<file path="src/rtl/cc_bus_ctrl.sv">
// ---------------------------------------------------------------------------
// cc_bus_ctrl -- two-cache snooping coherence bus controller with a single
// shared RAM port. Cache blocks are two 32-bit words; daddr[2] picks the word.
//
// Arbitrates coherence requests (cctrans) between two caches. It broadcasts
// the snoop address, an optional invalidate and a snoop-busy flag to the
// other cache. It then either:
//   - finishes straight away (upgrade),
//   - takes the block from a dirty snooper, or
//   - fills the requester from RAM.
// While no coherence traffic is pending, eviction/flush writes (dWEN without
// cctrans) are passed straight through to RAM.
//
// Build option: define CC_SNOOP_FWD_EN to forward dirty snoop data directly
// cache-to-cache while it is written back to RAM. When it is undefined, dirty
// data is first written back to RAM and the requester is then filled from
// RAM.
//
// Ports
//   CLK, RST        clock; asynchronous active-high reset
//   cctrans[1:0]    per-cache coherence request
//   ccwrite[1:0]    requester: upgrade (invalidate) request;
//                   snooper: holds dirty copy
//   dREN/dWEN[1:0]  per-cache data read / write strobes
//   daddr/dstore    per-cache word address / store data (2 x 32)
//   dwait[1:0]      per-cache stall
//   dload           per-cache load data (2 x 32)
//   ccwait[1:0]     snoop in progress (to the snooped cache)
//   ccinv[1:0]      invalidate (to the snooped cache)
//   ccsnoopaddr     snoop address (2 x 32)
//   ramREN/ramWEN   RAM read / write strobes
//   ramaddr         RAM address
//   ramstore        RAM write data
//   ramload         RAM read data
//   ramwait         RAM busy
// ---------------------------------------------------------------------------
module cc_bus_ctrl (
  input  logic             CLK,
  input  logic             RST,
  input  logic [1:0]       cctrans,
  input  logic [1:0]       ccwrite,
  input  logic [1:0]       dREN,
  input  logic [1:0]       dWEN,
  input  logic [1:0][31:0] daddr,
  input  logic [1:0][31:0] dstore,
  output logic [1:0]       dwait,
  output logic [1:0][31:0] dload,
  output logic [1:0]       ccwait,
  output logic [1:0]       ccinv,
  output logic [1:0][31:0] ccsnoopaddr,
  output logic             ramREN,
  output logic             ramWEN,
  output logic [31:0]      ramaddr,
  output logic [31:0]      ramstore,
  input  logic [31:0]      ramload,
  input  logic             ramwait
);

  typedef enum logic [3:0] {
    IDLE  = 4'd0,
    ARB   = 4'd1,
    SNOOP = 4'd2,
    FWD0  = 4'd3,
    FWD1  = 4'd4,
    LD0   = 4'd5,
    LD1   = 4'd6,
    WB    = 4'd7,
    DONE  = 4'd8
  } state_t;

  state_t           state_r, state_s;
  logic [1:0]       pend_r, pend_s;     // requests captured when leaving IDLE
  logic             req_r, req_s;       // granted requester
  logic [31:0]      addr_r, addr_s;     // requester's address at grant
  logic             inv_r, inv_s;       // upgrade (invalidate) transaction
  logic             last_r, last_s;     // cache granted most recently
  logic             owner_r, owner_s;   // cache owning a pass-through writeback
  logic             grant_s;
  logic             in_snoop_s;

  logic [1:0]       ccwait_r, ccinv_r;
  logic [1:0][31:0] snaddr_r;
  logic             ramren_r;

  // Next state and transaction context.
  // Requests are captured into pend_r, so a cctrans dropped after IDLE
  // cannot abort the transaction.
  always_comb begin
    state_s = state_r;
    pend_s  = pend_r;
    req_s   = req_r;
    addr_s  = addr_r;
    inv_s   = inv_r;
    last_s  = last_r;
    owner_s = owner_r;
    grant_s = 1'b0;
    case (state_r)
      IDLE: begin
        if (cctrans != 2'b00) begin
          state_s = ARB;
          pend_s  = cctrans;
        end else if (dWEN[0]) begin
          state_s = WB;
          owner_s = 1'b0;
        end else if (dWEN[1]) begin
          state_s = WB;
          owner_s = 1'b1;
        end else begin
          state_s = IDLE;
        end
      end
      ARB: begin
        // On a tie, the cache that did not win last time gets the bus.
        if (pend_r == 2'b11) begin
          grant_s = ~last_r;
        end else if (pend_r[1]) begin
          grant_s = 1'b1;
        end else begin
          grant_s = 1'b0;
        end
        req_s   = grant_s;
        addr_s  = daddr[grant_s];
        inv_s   = ccwrite[grant_s];
        last_s  = grant_s;
        state_s = SNOOP;
      end
      SNOOP: begin
        if (inv_r) begin
          state_s = DONE;
        end else if (ccwrite[~req_r]) begin
          state_s = FWD0;
        end else begin
          state_s = LD0;
        end
      end
      FWD0: begin
        if (!ramwait) begin
          state_s = FWD1;
        end else begin
          state_s = FWD0;
        end
      end
      FWD1: begin
        if (!ramwait) begin
`ifdef CC_SNOOP_FWD_EN
          state_s = DONE;
`else
          state_s = LD0;
`endif
        end else begin
          state_s = FWD1;
        end
      end
      LD0: begin
        if (!ramwait) begin
          state_s = LD1;
        end else begin
          state_s = LD0;
        end
      end
      LD1: begin
        if (!ramwait) begin
          state_s = DONE;
        end else begin
          state_s = LD1;
        end
      end
      WB: begin
        if (!dWEN[owner_r]) begin
          state_s = IDLE;
        end else begin
          state_s = WB;
        end
      end
      DONE: begin
        state_s = IDLE;
      end
      default: begin
        state_s = IDLE;
      end
    endcase
  end

  // Snoop phase as seen from the upcoming state, so snoop outputs can be
  // registered.
  assign in_snoop_s = (state_s == SNOOP) || (state_s == FWD0) ||
                      (state_s == FWD1)  || (state_s == LD0)  ||
                      (state_s == LD1);

  // FSM state, transaction context and registered snoop/read-strobe outputs.
  always_ff @(posedge CLK or posedge RST) begin
    if (RST) begin
      state_r  <= IDLE;
      pend_r   <= 2'b00;
      req_r    <= 1'b0;
      addr_r   <= 32'h0000_0000;
      inv_r    <= 1'b0;
      last_r   <= 1'b1;
      owner_r  <= 1'b0;
      ccwait_r <= 2'b00;
      ccinv_r  <= 2'b00;
      snaddr_r <= '0;
      ramren_r <= 1'b0;
    end else begin
      state_r  <= state_s;
      pend_r   <= pend_s;
      req_r    <= req_s;
      addr_r   <= addr_s;
      inv_r    <= inv_s;
      last_r   <= last_s;
      owner_r  <= owner_s;
      ccwait_r <= 2'b00;
      ccinv_r  <= 2'b00;
      snaddr_r <= '0;
      if (in_snoop_s) begin
        ccwait_r[~req_s] <= 1'b1;
        ccinv_r[~req_s]  <= inv_s;
        snaddr_r[~req_s] <= addr_s;
      end
      ramren_r <= (state_s == LD0) || (state_s == LD1);
    end
  end

  // RAM write port, load data and stalls.
  // These follow ramwait/dstore within the same cycle so the RAM handshake
  // adds no latency.
  always_comb begin
    dwait    = 2'b11;
    dload    = '0;
    ramaddr  = 32'h0000_0000;
    ramstore = 32'h0000_0000;
    ramWEN   = 1'b0;
    case (state_r)
      FWD0, FWD1: begin
        // Snooper drives its dirty words; both are written back to RAM.
        ramWEN   = 1'b1;
        ramaddr  = daddr[~req_r];
        ramstore = dstore[~req_r];
`ifdef CC_SNOOP_FWD_EN
        dload[req_r] = dstore[~req_r];
        dwait        = {ramwait, ramwait};
`else
        dwait[~req_r] = ramwait;
`endif
      end
      LD0, LD1: begin
        ramaddr       = {addr_r[31:3], (state_r == LD1), 2'b00};
        dload[req_r]  = ramload;
        // A fill is only released to a cache that is actually reading.
        dwait[req_r]  = ramwait | ~dREN[req_r];
      end
      WB: begin
        ramWEN          = dWEN[owner_r];
        ramaddr         = daddr[owner_r];
        ramstore        = dstore[owner_r];
        dwait[owner_r]  = ramwait;
      end
      default: begin
        dwait = 2'b11;
      end
    endcase
  end

  assign ccwait      = ccwait_r;
  assign ccinv       = ccinv_r;
  assign ccsnoopaddr = snaddr_r;
  assign ramREN      = ramren_r;

endmodule

</file>
<file path="config.mk">
export PLATFORM = asap7
export DESIGN_NAME = cc_bus_ctrl
export DESIGN_NICKNAME = d
export VERILOG_FILES = /design/src/rtl/cc_bus_ctrl.sv
export SDC_FILE = /design/constraint.sdc
export NUM_CORES = 1
export LEC_CHECK = 0
export BUFFER_PORTS_ARGS = -buffer_cell BUFx2_ASAP7_75t_R
export CAP_MARGIN = 40
export CORE_UTILIZATION = 49
export CORNER = TC
export CTS_BUF_LIST = BUFx2_ASAP7_75t_R
export DETAILED_ROUTE_END_ITERATION = 8
export PLACE_DENSITY_LB_ADDON = 0.2
export SLEW_MARGIN = 20
export SYNTH_ARGS = -nofsm -noshare
export SYNTH_HDL_FRONTEND = slang
export SYNTH_SLANG_ARGS = --single-unit
</file>
<file path="constraint.sdc">
# times in ps, capacitances in fF
create_clock -name CLK -period 605 [get_ports CLK]
set_input_delay 60.5 -clock CLK [delete_from_list [all_inputs] [get_ports CLK]]
set_output_delay 60.5 -clock CLK [all_outputs]
set_load 1 [all_outputs]
</file>
==> results of run 1 <==
cells by family after synthesis:
group           count (synthesis)  synth area share
compound gates                158             0.206
xor+xnor                        2           0.00347
buf+inv                       167             0.103
flops                         111             0.456
other cells                     1          0.000474
simple gates                  238             0.231
cells in the mapped netlist (2+ instances only):
cell and count:
INVx4 2, AO221x1 30, NAND2x1 38, AND3x1 6, BUFx3 2, NOR2x2 2, DFFASRHQNx1 111, OR5x1 2
AOI21x1 36, AND4x2 2, AND5x1 2, AO21x1 12, BUFx6f 9, AO32x1 34, AND2x2 135, OAI21x1 3
BUFx2 39, AND4x1 5, NOR2x1 39, OA211x2 37, OA21x2 4, OR3x1 2, INVx1 114, OR4x1 3
per-layer routing:
metal	GRT usage	up-vias	routed length, um
M3	0.232	732	1160
M4	0.0592	227	396
M5	0.0554	0	201
M2	0.252	4185	779
M6	0	0	0
M1	-	3033	-
M7	0	-	0
final timing paths:
kind / to / slack [ps] / cells after the start
worst min-delay path: ccwait[1] / 13 / 4
worst min register to register: addr_r[0] / 55 / 1
worst max register to register: ccinv[1] / 168 / 7
min in group CLK: addr_r[21] / 19 / 4
worst max-delay path: ramaddr[14] / 74 / 8
max in group asynchronous: ccsnoopaddr[17] / 433 / 7
critical path: stages, from the launching register on:
cell         delay (ps)
DFFASRHQNx1         112
NAND2x1              42
NOR2x1               15
AO21x1               26
AO21x1               21
BUFx3                37
AND2x2               66
AO221x1              42
BUFx2                21
final cells by class:
cell class	instances	area (um^2)
Clock buffer	9	0.656
Clock inverter	7	0.875
Fill cell	1039	58.4
Inverter	117	5.25
Multi-Input combinational cell	398	40.7
Sequential cell	111	42.1
Tap cell	100	2.92
Tie cell	111	4.86
Timing Repair Buffer	385	28.7
power by group through the flow:
stage          Sequential [mW]  Combinational (mW)  Clock [mW]
3_5_place_dp             0.407               0.802           0
3_3_place_gp             0.405               0.796           0
2_1_floorplan            0.392               0.605           0
5_1_grt                  0.405               0.843       0.106
6_report                 0.399               0.798      0.0986
4_1_cts                  0.399               0.804      0.0996
flip-flops by register name, indices dropped and copies added (netlist names):
| signal | cells |
|---|---|
| ccinv | 2 |
| state_r | 4 |
| inv_r | 1 |
| ccwait | 2 |
| last_r | 1 |
| pend_r | 2 |
| ramREN | 1 |
| owner_r | 1 |
| req_r | 1 |
| addr_r | 32 |
| ccsnoopaddr | 64 |
stage by stage:
stage	power [mW]	hold WS [ps]	cell area, um^2
finish	1.30	13.0	126
global route	1.35	5.71	126
CTS	1.30	0.115	126
detailed placement	1.21	56.6	124
global placement	1.20	56.1	123
floorplan	0.997	54.6	97.2
==> metrics.log, run 1 <==
INFO  metric grt_util_all_layers = 0.121
INFO  metric slew_viol_final = 0
INFO  metric pwr-share-seq = 0.308
INFO  metric timing.critical_path.required = 545 ps
INFO  metric crit_path_start = state_r[0]
INFO  metric period_share = 0.878
INFO  metric io_buffer_count = 370
INFO  metric criticalPathCategory = register to output port
INFO  metric ir_worst_vdd = 2.95 mV
INFO  metric antenna-diode-count = 0
INFO  metric drt.antenna.violating_nets = 0
INFO  metric yosysTopAreaCellShare = 0.456
INFO  metric yosysWarningCount = 1
INFO  metric postSynth.topFlopCell = DFFASRHQNx1
INFO  metric route.detailed.drc = 0
INFO  metric power.leakage = 99.7 nW
INFO  metric synthesized_netlist_cell_count = 677
INFO  metric mostFrequentLayoutCell = BUFx2
INFO  metric drt-total-wl = 2530 um
INFO  metric cts_tree = done
INFO  metric floorplan.die.height = 15.7 um
INFO  metric drt_iter0_markers = 231
INFO  metric worst_skew_pair.late_latency = 73 ps
INFO  metric fin_crit = 531 ps
INFO  metric vias_per_instance = 6.61
INFO  metric worst_setup_path_end_kind = output port
INFO  metric dr_total_vias = 8177
INFO  metric p_clk_frac = 0.076
INFO  metric io-pin-count = 371
INFO  metric min_path_type = input port to asynchronous set/reset pin
INFO  metric cts.sink_count = 111
INFO  metric growth_of_design_area_from_synthesis_to_finish = 36.4%
INFO  metric start_kind = register
INFO  metric first_pass_grt_wire_length = 3820 um
INFO  metric power_report.internal_total = 0.752 mW
INFO  metric hold_buffers = 3
INFO  metric netlist-cell-type-count = 32
INFO  metric floorplan.rows = 50
INFO  metric syn-mean-instance-area = 0.136 um^2
INFO  metric routability_congestion_estimate_from_global_placement = 0.653
INFO  metric share_of_async_settable_or_async_resettable_flops_after_synthesis = 1.00
INFO  metric first_global_vias = 7640
INFO  metric post_synthesis_register_bit_count = 111
INFO  metric power.switching = 0.544 mW
INFO  metric rsz_0062_raised_after_global_routing = no
INFO  metric worst_slew_pin_slew = 209 ps
INFO  metric cp.arrival = 471 ps
INFO  metric wl_per_cell = 2.05 um
INFO  metric global_route.overflow_total = 0
INFO  metric netlist_area = 92.4 um^2
INFO  metric synth.top_cells.by_area = DFFASRHQNx1 46%, AND2x2 13%, INVx1 5.4%
INFO  metric utilization = 0.683
INFO  metric share_of_the_yosys_chip_area_belonging_to_registers = 0.456
INFO  metric hpwl = 1990 um
INFO  metric die-width = 15.7 um
INFO  metric mostFrequentLayoutCells = 384 x BUFx2, 135 x AND2x2, 113 x INVx1, 111 x DFFASRHQNx1, 111 x TIEHIx1
INFO  metric post-place-ws = 170 ps
INFO  metric core_area = 184 um^2
INFO  metric final_hold_viol_count = 0
INFO  metric clock_path_buffers = 2
INFO  metric run_status = completed
INFO  metric finalClockSkew = 8.29 ps
INFO  metric cap_viol_max_count = 0
INFO  metric post_cts.resized_instances = 0
INFO  metric fmaxAchievable = 1880 MHz
INFO  metric cts_clk_pin_slew_worst_paths = 55 ps
INFO  metric root_buffer_cell = BUFx2
INFO  metric post_route_cells_drive_above_1_share = 0.518
INFO  metric largest_net_degree_at_the_start_of_global_routing = 65
INFO  metric setup_tns = 0 ps
INFO  metric cts.htree.levels = 3
INFO  metric cts_inserted_buffers = 9
INFO  metric setup_violations = 0
INFO  metric relSlewSlack = 0.348
INFO  metric design.die.area = 247 um^2
INFO  metric power.share.combinational = 0.616
INFO  metric crit-reg2reg-launch = state_r[0]
INFO  metric final.setup.worst_slack = 73.7 ps
INFO  metric placed_cells_incl_taps = 1217
INFO  metric pre_antenna_drt_iters = 4
INFO  metric switching_share = 0.420
INFO  metric power.density = 10300 nW/um^2
INFO  metric cts_setup_buffers = 0
INFO  metric final_cell_count_no_fill = 1238
INFO  metric critical_path.max_fanout = 35
INFO  metric initial_core_util = 0.501
INFO  metric num-nets-final = 1304
INFO  metric post-synth-top-area-cell = DFFASRHQNx1
Note: power is estimated with default switching activity, not from simulation.
==> run 2: changes to the inputs <==
- CTS_BUF_LIST: BUFx2_ASAP7_75t_R -> BUFx8_ASAP7_75t_R
==> run 2 against run 1 <==
  * Cell count down 0.40%
  * Wire length unchanged
  * Core utilization up 0.30 points
  * First-iteration DRC count up 8.7%
  * Largest power group unchanged
==> metrics.log, run 2 (synthesis gave the netlist of run 1 again) <==
INFO  metric mostFrequentLayoutCells = 370 x BUFx2, 135 x AND2x2, 113 x INVx1, 111 x DFFASRHQNx1, 111 x TIEHIx1
INFO  metric routability_congestion_estimate_from_global_placement = 0.653
INFO  metric cts_setup_buffers = 0
INFO  metric hold_buffers = 0
INFO  metric mostFrequentLayoutCell = BUFx2
INFO  metric drt.antenna.violating_nets = 0
INFO  metric io-pin-count = 371
INFO  metric cts_tree = done
INFO  metric setup_tns = 0 ps
INFO  metric vias_per_instance = 6.60
INFO  metric timing.critical_path.required = 545 ps
INFO  metric dr_total_vias = 8139
INFO  metric wl_per_cell = 2.05 um
INFO  metric rsz_0062_raised_after_global_routing = no
INFO  metric critical_path.max_fanout = 35
INFO  metric floorplan.die.height = 15.7 um
INFO  metric first_global_vias = 7641
INFO  metric initial_core_util = 0.501
INFO  metric hpwl = 1990 um
INFO  metric final_hold_viol_count = 0
INFO  metric power.density = 10500 nW/um^2
INFO  metric register_to_register_path_depth = 7
INFO  metric finalClockSkew = 3.23 ps
INFO  metric root_buffer_cell = BUFx8
INFO  metric num-nets-final = 1299
INFO  metric gr-max-usage-layer = M2
INFO  metric cts.htree.levels = 3
INFO  metric worst_skew_pair.late_latency = 56 ps
INFO  metric die-width = 15.7 um
INFO  metric cts.sink_count = 111
INFO  metric grt_util_all_layers = 0.120
INFO  metric grt_util_m2 = 0.252
INFO  metric growth_of_design_area_from_synthesis_to_finish = 37.0%
INFO  metric period_share = 0.836
INFO  metric core_area = 184 um^2
INFO  metric cp.arrival = 445 ps
INFO  metric start_kind = register
INFO  metric largest_net_degree_at_the_start_of_global_routing = 65
INFO  metric drt-total-wl = 2530 um
INFO  metric final_cell_count_no_fill = 1233
INFO  metric criticalPathCategory = register to output port
INFO  metric slew_viol_final = 0
INFO  metric post_route_cells_drive_above_1_share = 0.515
INFO  metric gr-usage-m4 = 0.0596
INFO  metric post_cts.resized_instances = 0
INFO  metric relSlewSlack = 0.346
INFO  metric min_path_type = input port to asynchronous set/reset pin
INFO  metric cts_inserted_buffers = 9
INFO  metric largest_register_ffs = 64
INFO  metric route.detailed.drc = 0
INFO  metric worst_setup_path_end_kind = output port
INFO  metric critical_path.max_stage_delay = 104 ps
INFO  metric global_route.overflow_total = 0
INFO  metric global_route.usage.m3 = 0.230
INFO  metric antenna-diode-count = 0
INFO  metric cts_clk_pin_slew_worst_paths = 22 ps
INFO  metric drt_iter0_markers = 251
INFO  metric worst_slew_pin_slew = 209 ps
INFO  metric first_pass_grt_wire_length = 3810 um
INFO  metric crit_chain = NAND2x1 > NOR2x1 > AO21x1 > AO21x1 > BUFx3 > AND2x2 > AO221x1 > BUFx2
INFO  metric fin_crit = 506 ps
INFO  metric pre_antenna_drt_iters = 4
INFO  metric design.die.area = 247 um^2
INFO  metric clock_path_buffers = 2
INFO  metric fmaxAchievable = 1980 MHz
INFO  metric ir_worst_vdd = 3.35 mV
INFO  metric floorplan.rows = 50
INFO  metric path_common_cell = AO21x1
INFO  metric placed_cells_incl_taps = 1217
INFO  metric power.leakage = 101 nW
INFO  metric run_status = completed
INFO  metric critical-path-slowest-cell = DFFASRHQNx1
INFO  metric setup_violations = 0
INFO  metric cap_viol_max_count = 0
INFO  metric io_buffer_count = 370
[run 2: worst paths after layout]
kind                             from         endpoint  slack (ps)
min in group CLK              dWEN[0]          owner_r          30
max reg2reg                state_r[0]         ccinv[1]         175
max                        state_r[0]      ramaddr[14]          99
min reg2reg                 addr_r[0]        addr_r[0]          56
min                               RST        ccwait[0]           3
max in group asynchronous         RST  ccsnoopaddr[35]         445
[run 2: final cells by class]
type,instances,area [um^2]
repair buffers,380,28.3
multi-input cells,398,40.7
tie cells,111,4.86
inverters,117,5.25
clock inverters,7,0.875
clock buffers,9,1.57
flip-flops and latches,111,42.1
fillers,1039,57.9
well taps,100,2.92
[run 2: power breakdown]
| part | switching, mW | internal, mW | total, mW |
|---|---|---|---|
| Combinational | 0.406 | 0.391 | 0.798 |
| Clock | 0.0780 | 0.0576 | 0.136 |
| Sequential | 0.0620 | 0.340 | 0.402 |
[run 2: through the flow]
stage,power [mW],util,hold WS (ps),setup slack (ps),instance area [um^2]
floorplan,0.997,-,54.6,122,97.2
global placement,1.20,0.669,56.1,173,123
detailed placement,1.21,0.673,56.6,170,124
CTS,1.34,0.686,2.84,104,127
global route,1.39,0.686,1.76,83.9,127
finish,1.34,0.686,3.02,99.2,127
[run 2: worst max-delay path: cells and delay by family, from the launching register on]
kind	cells	cell delay [ps]
AND/OR/NAND/NOR	3	123
flip-flops	1	104
buffers and inverters	2	59
AO/OA/AOI/OAI	3	89
[run 2: metal layers]
layer,vias to the layer above,routed length [um]
M3,732,1150
M4,225,397
M1,3023,-
M2,4159,778
M6,0,0
M5,0,205
M7,-,0
==> run 3: changes to the inputs <==
- CORE_UTILIZATION: 49 -> 44
- clock period: 605 -> 460 ps (I/O delays scaled with it)
==> run 3 against run 2 <==
  * Global-route usage decreased by 1.1 points
  * Highest routed layer unchanged
  * Hold slack improved by 3.5 ps
  * Power increased by 34%
  * Via count decreased by 0.64%
  * Cell count increased by 1.4%
  * Clock power increased by 39%
  * Setup slack got worse by 75 ps
  * Critical path depth decreased by 1
==> metrics.log, run 3 (synthesis gave the netlist of run 1 again) <==
INFO  metric cts_inserted_buffers = 9
INFO  metric slew_viol_final = 0
INFO  metric first_global_vias = 7649
INFO  metric cts.sink_count = 111
INFO  metric grt_util_all_layers = 0.109
INFO  metric start_kind = register
INFO  metric drt_iter0_markers = 293
INFO  metric pre_antenna_drt_iters = 4
INFO  metric growth_of_design_area_from_synthesis_to_finish = 38.9%
INFO  metric largest_net_degree_at_the_start_of_global_routing = 46
INFO  metric worst_setup_path_end_kind = output port
INFO  metric power.density = 13900 nW/um^2
INFO  metric mostFrequentLayoutCell = BUFx2
INFO  metric critical_path.max_stage_delay = 76 ps
INFO  metric ir_worst_vdd = 4.86 mV
INFO  metric period_share = 0.948
INFO  metric global_route.overflow_total = 0
INFO  metric run_status = completed
INFO  metric criticalPathCategory = register to output port
INFO  metric final_cell_count_no_fill = 1250
INFO  metric io_buffer_count = 370
INFO  metric root_buffer_cell = BUFx8
INFO  metric min_path_type = input port to asynchronous set/reset pin
INFO  metric power.leakage = 103 nW
INFO  metric largest_register_ffs = 64
INFO  metric critical-path-slowest-cell = DFFASRHQNx1
INFO  metric critical_path.max_fanout = 45
INFO  metric initial_core_util = 0.448
INFO  metric vias_per_instance = 6.47
INFO  metric timing.critical_path.required = 414 ps
INFO  metric cp.arrival = 390 ps
INFO  metric route.detailed.drc = 0
INFO  metric fmaxAchievable = 2290 MHz
INFO  metric antenna-diode-count = 0
INFO  metric fin_crit = 436 ps
INFO  metric io-pin-count = 371
INFO  metric hold_buffers = 0
INFO  metric clock_path_buffers = 2
INFO  metric floorplan.die.height = 16.5 um
INFO  metric setup_violations = 0
INFO  metric routability_congestion_estimate_from_global_placement = 0.644
INFO  metric dr_total_vias = 8087
INFO  metric core_area = 206 um^2
INFO  metric wl_per_cell = 2.02 um
INFO  metric hpwl = 1990 um
INFO  metric floorplan.rows = 53
INFO  metric worst_slew_pin_slew = 136 ps
INFO  metric drt-total-wl = 2520 um
INFO  metric rsz_0062_raised_after_global_routing = no
INFO  metric design.die.area = 272 um^2
INFO  metric placed_cells_incl_taps = 1227
INFO  metric crit_chain = NOR2x1 > AND3x1 > AO21x1 > AND2x2 > BUFx6f > AO32x1 > BUFx2
INFO  metric cap_viol_max_count = 0
INFO  metric drt.antenna.violating_nets = 0
INFO  metric die-width = 16.5 um
INFO  metric finalClockSkew = 4.39 ps
INFO  metric worst_skew_pair.late_latency = 58 ps
INFO  metric cts_tree = done
INFO  metric cts.htree.levels = 3
INFO  metric first_pass_grt_wire_length = 3770 um
INFO  metric final_hold_viol_count = 0
INFO  metric relSlewSlack = 0.574
INFO  metric mostFrequentLayoutCells = 370 x BUFx2, 135 x AND2x2, 113 x INVx1, 111 x DFFASRHQNx1, 111 x TIEHIx1
INFO  metric setup_tns = 0 ps
INFO  metric post_route_cells_drive_above_1_share = 0.520
INFO  metric num-nets-final = 1310
INFO  metric cts_clk_pin_slew_worst_paths = 21 ps
## run 3: cell count changes in the layout (fill, tap and decap cells not counted), sizes merged
cell,before,now
CKINVDC,1,3
INV,123,121
BUF,389,400
## run 3: stage by stage
step	power [mW]	setup WS (ps)	area [um^2]	hold slack, ps	util
after floorplan	1.31	145	97.2	53.9	-
after global placement	1.59	67.2	124	56.7	0.603
after detailed placement	1.60	65.8	125	56.8	0.604
after CTS	1.79	12.9	128	5.97	0.619
after global routing	1.86	11.2	128	4.29	0.622
final	1.79	23.8	128	6.48	0.622
## run 3: what timing repair did
item / CTS / global route
setup endpoints to repair: 1 / 30
setup buffers: 1 / 6
hold endpoints to repair: 0 / 0
pin swaps: 0 / 0
resized for setup: 0 / 0
## run 3: final timing paths
| kind | slack [ps] | depth (start not counted) | end | from |
|---|---|---|---|---|
| max | 24 | 7 | ramstore[15] | state_r[1] |
| min | 6 | 2 | ccsnoopaddr[25] | RST |
| max reg2reg | 72 | 6 | ccsnoopaddr[62] | state_r[3] |
| min reg2reg | 56 | 1 | addr_r[2] | addr_r[2] |
| max in group asynchronous | 328 | 4 | addr_r[9] | RST |
| min in group CLK | 14 | 3 | owner_r | dWEN[0] |
## run 3: area by class of cell
class	instances	area, um^2
clock inverter	7	1.43
timing repair buffer	391	29.3
multi-input combinational	398	40.7
tap	106	3.09
fill	1185	78.0
tie	111	4.86
sequential	111	42.1
clock buffer	9	1.57
inverter	117	5.25
## run 3: metal layers
metal,track usage,wire [um],vias to the layer above
M7,0,0,-
M6,0,0,0
M5,0.0441,198,0
M4,0.0660,381,211
M3,0.202,1110,671
M2,0.229,828,4160
M1,-,-,3045
## run 3: critical path: cells and delay by family, from the launching register on
family,cells,cell delay [ps]
and+or+nand+nor,3,109
buffers and inverters,2,63
DFF,1,76
AOI/OAI and AO/OA,2,59
## run 3: power breakdown
group,switching [mW],leakage [nW],internal [mW]
registers,0.0685,18.2,0.446
clock network,0.110,3.26,0.0788
logic,0.554,81.5,0.529
total,0.733,103,1.05
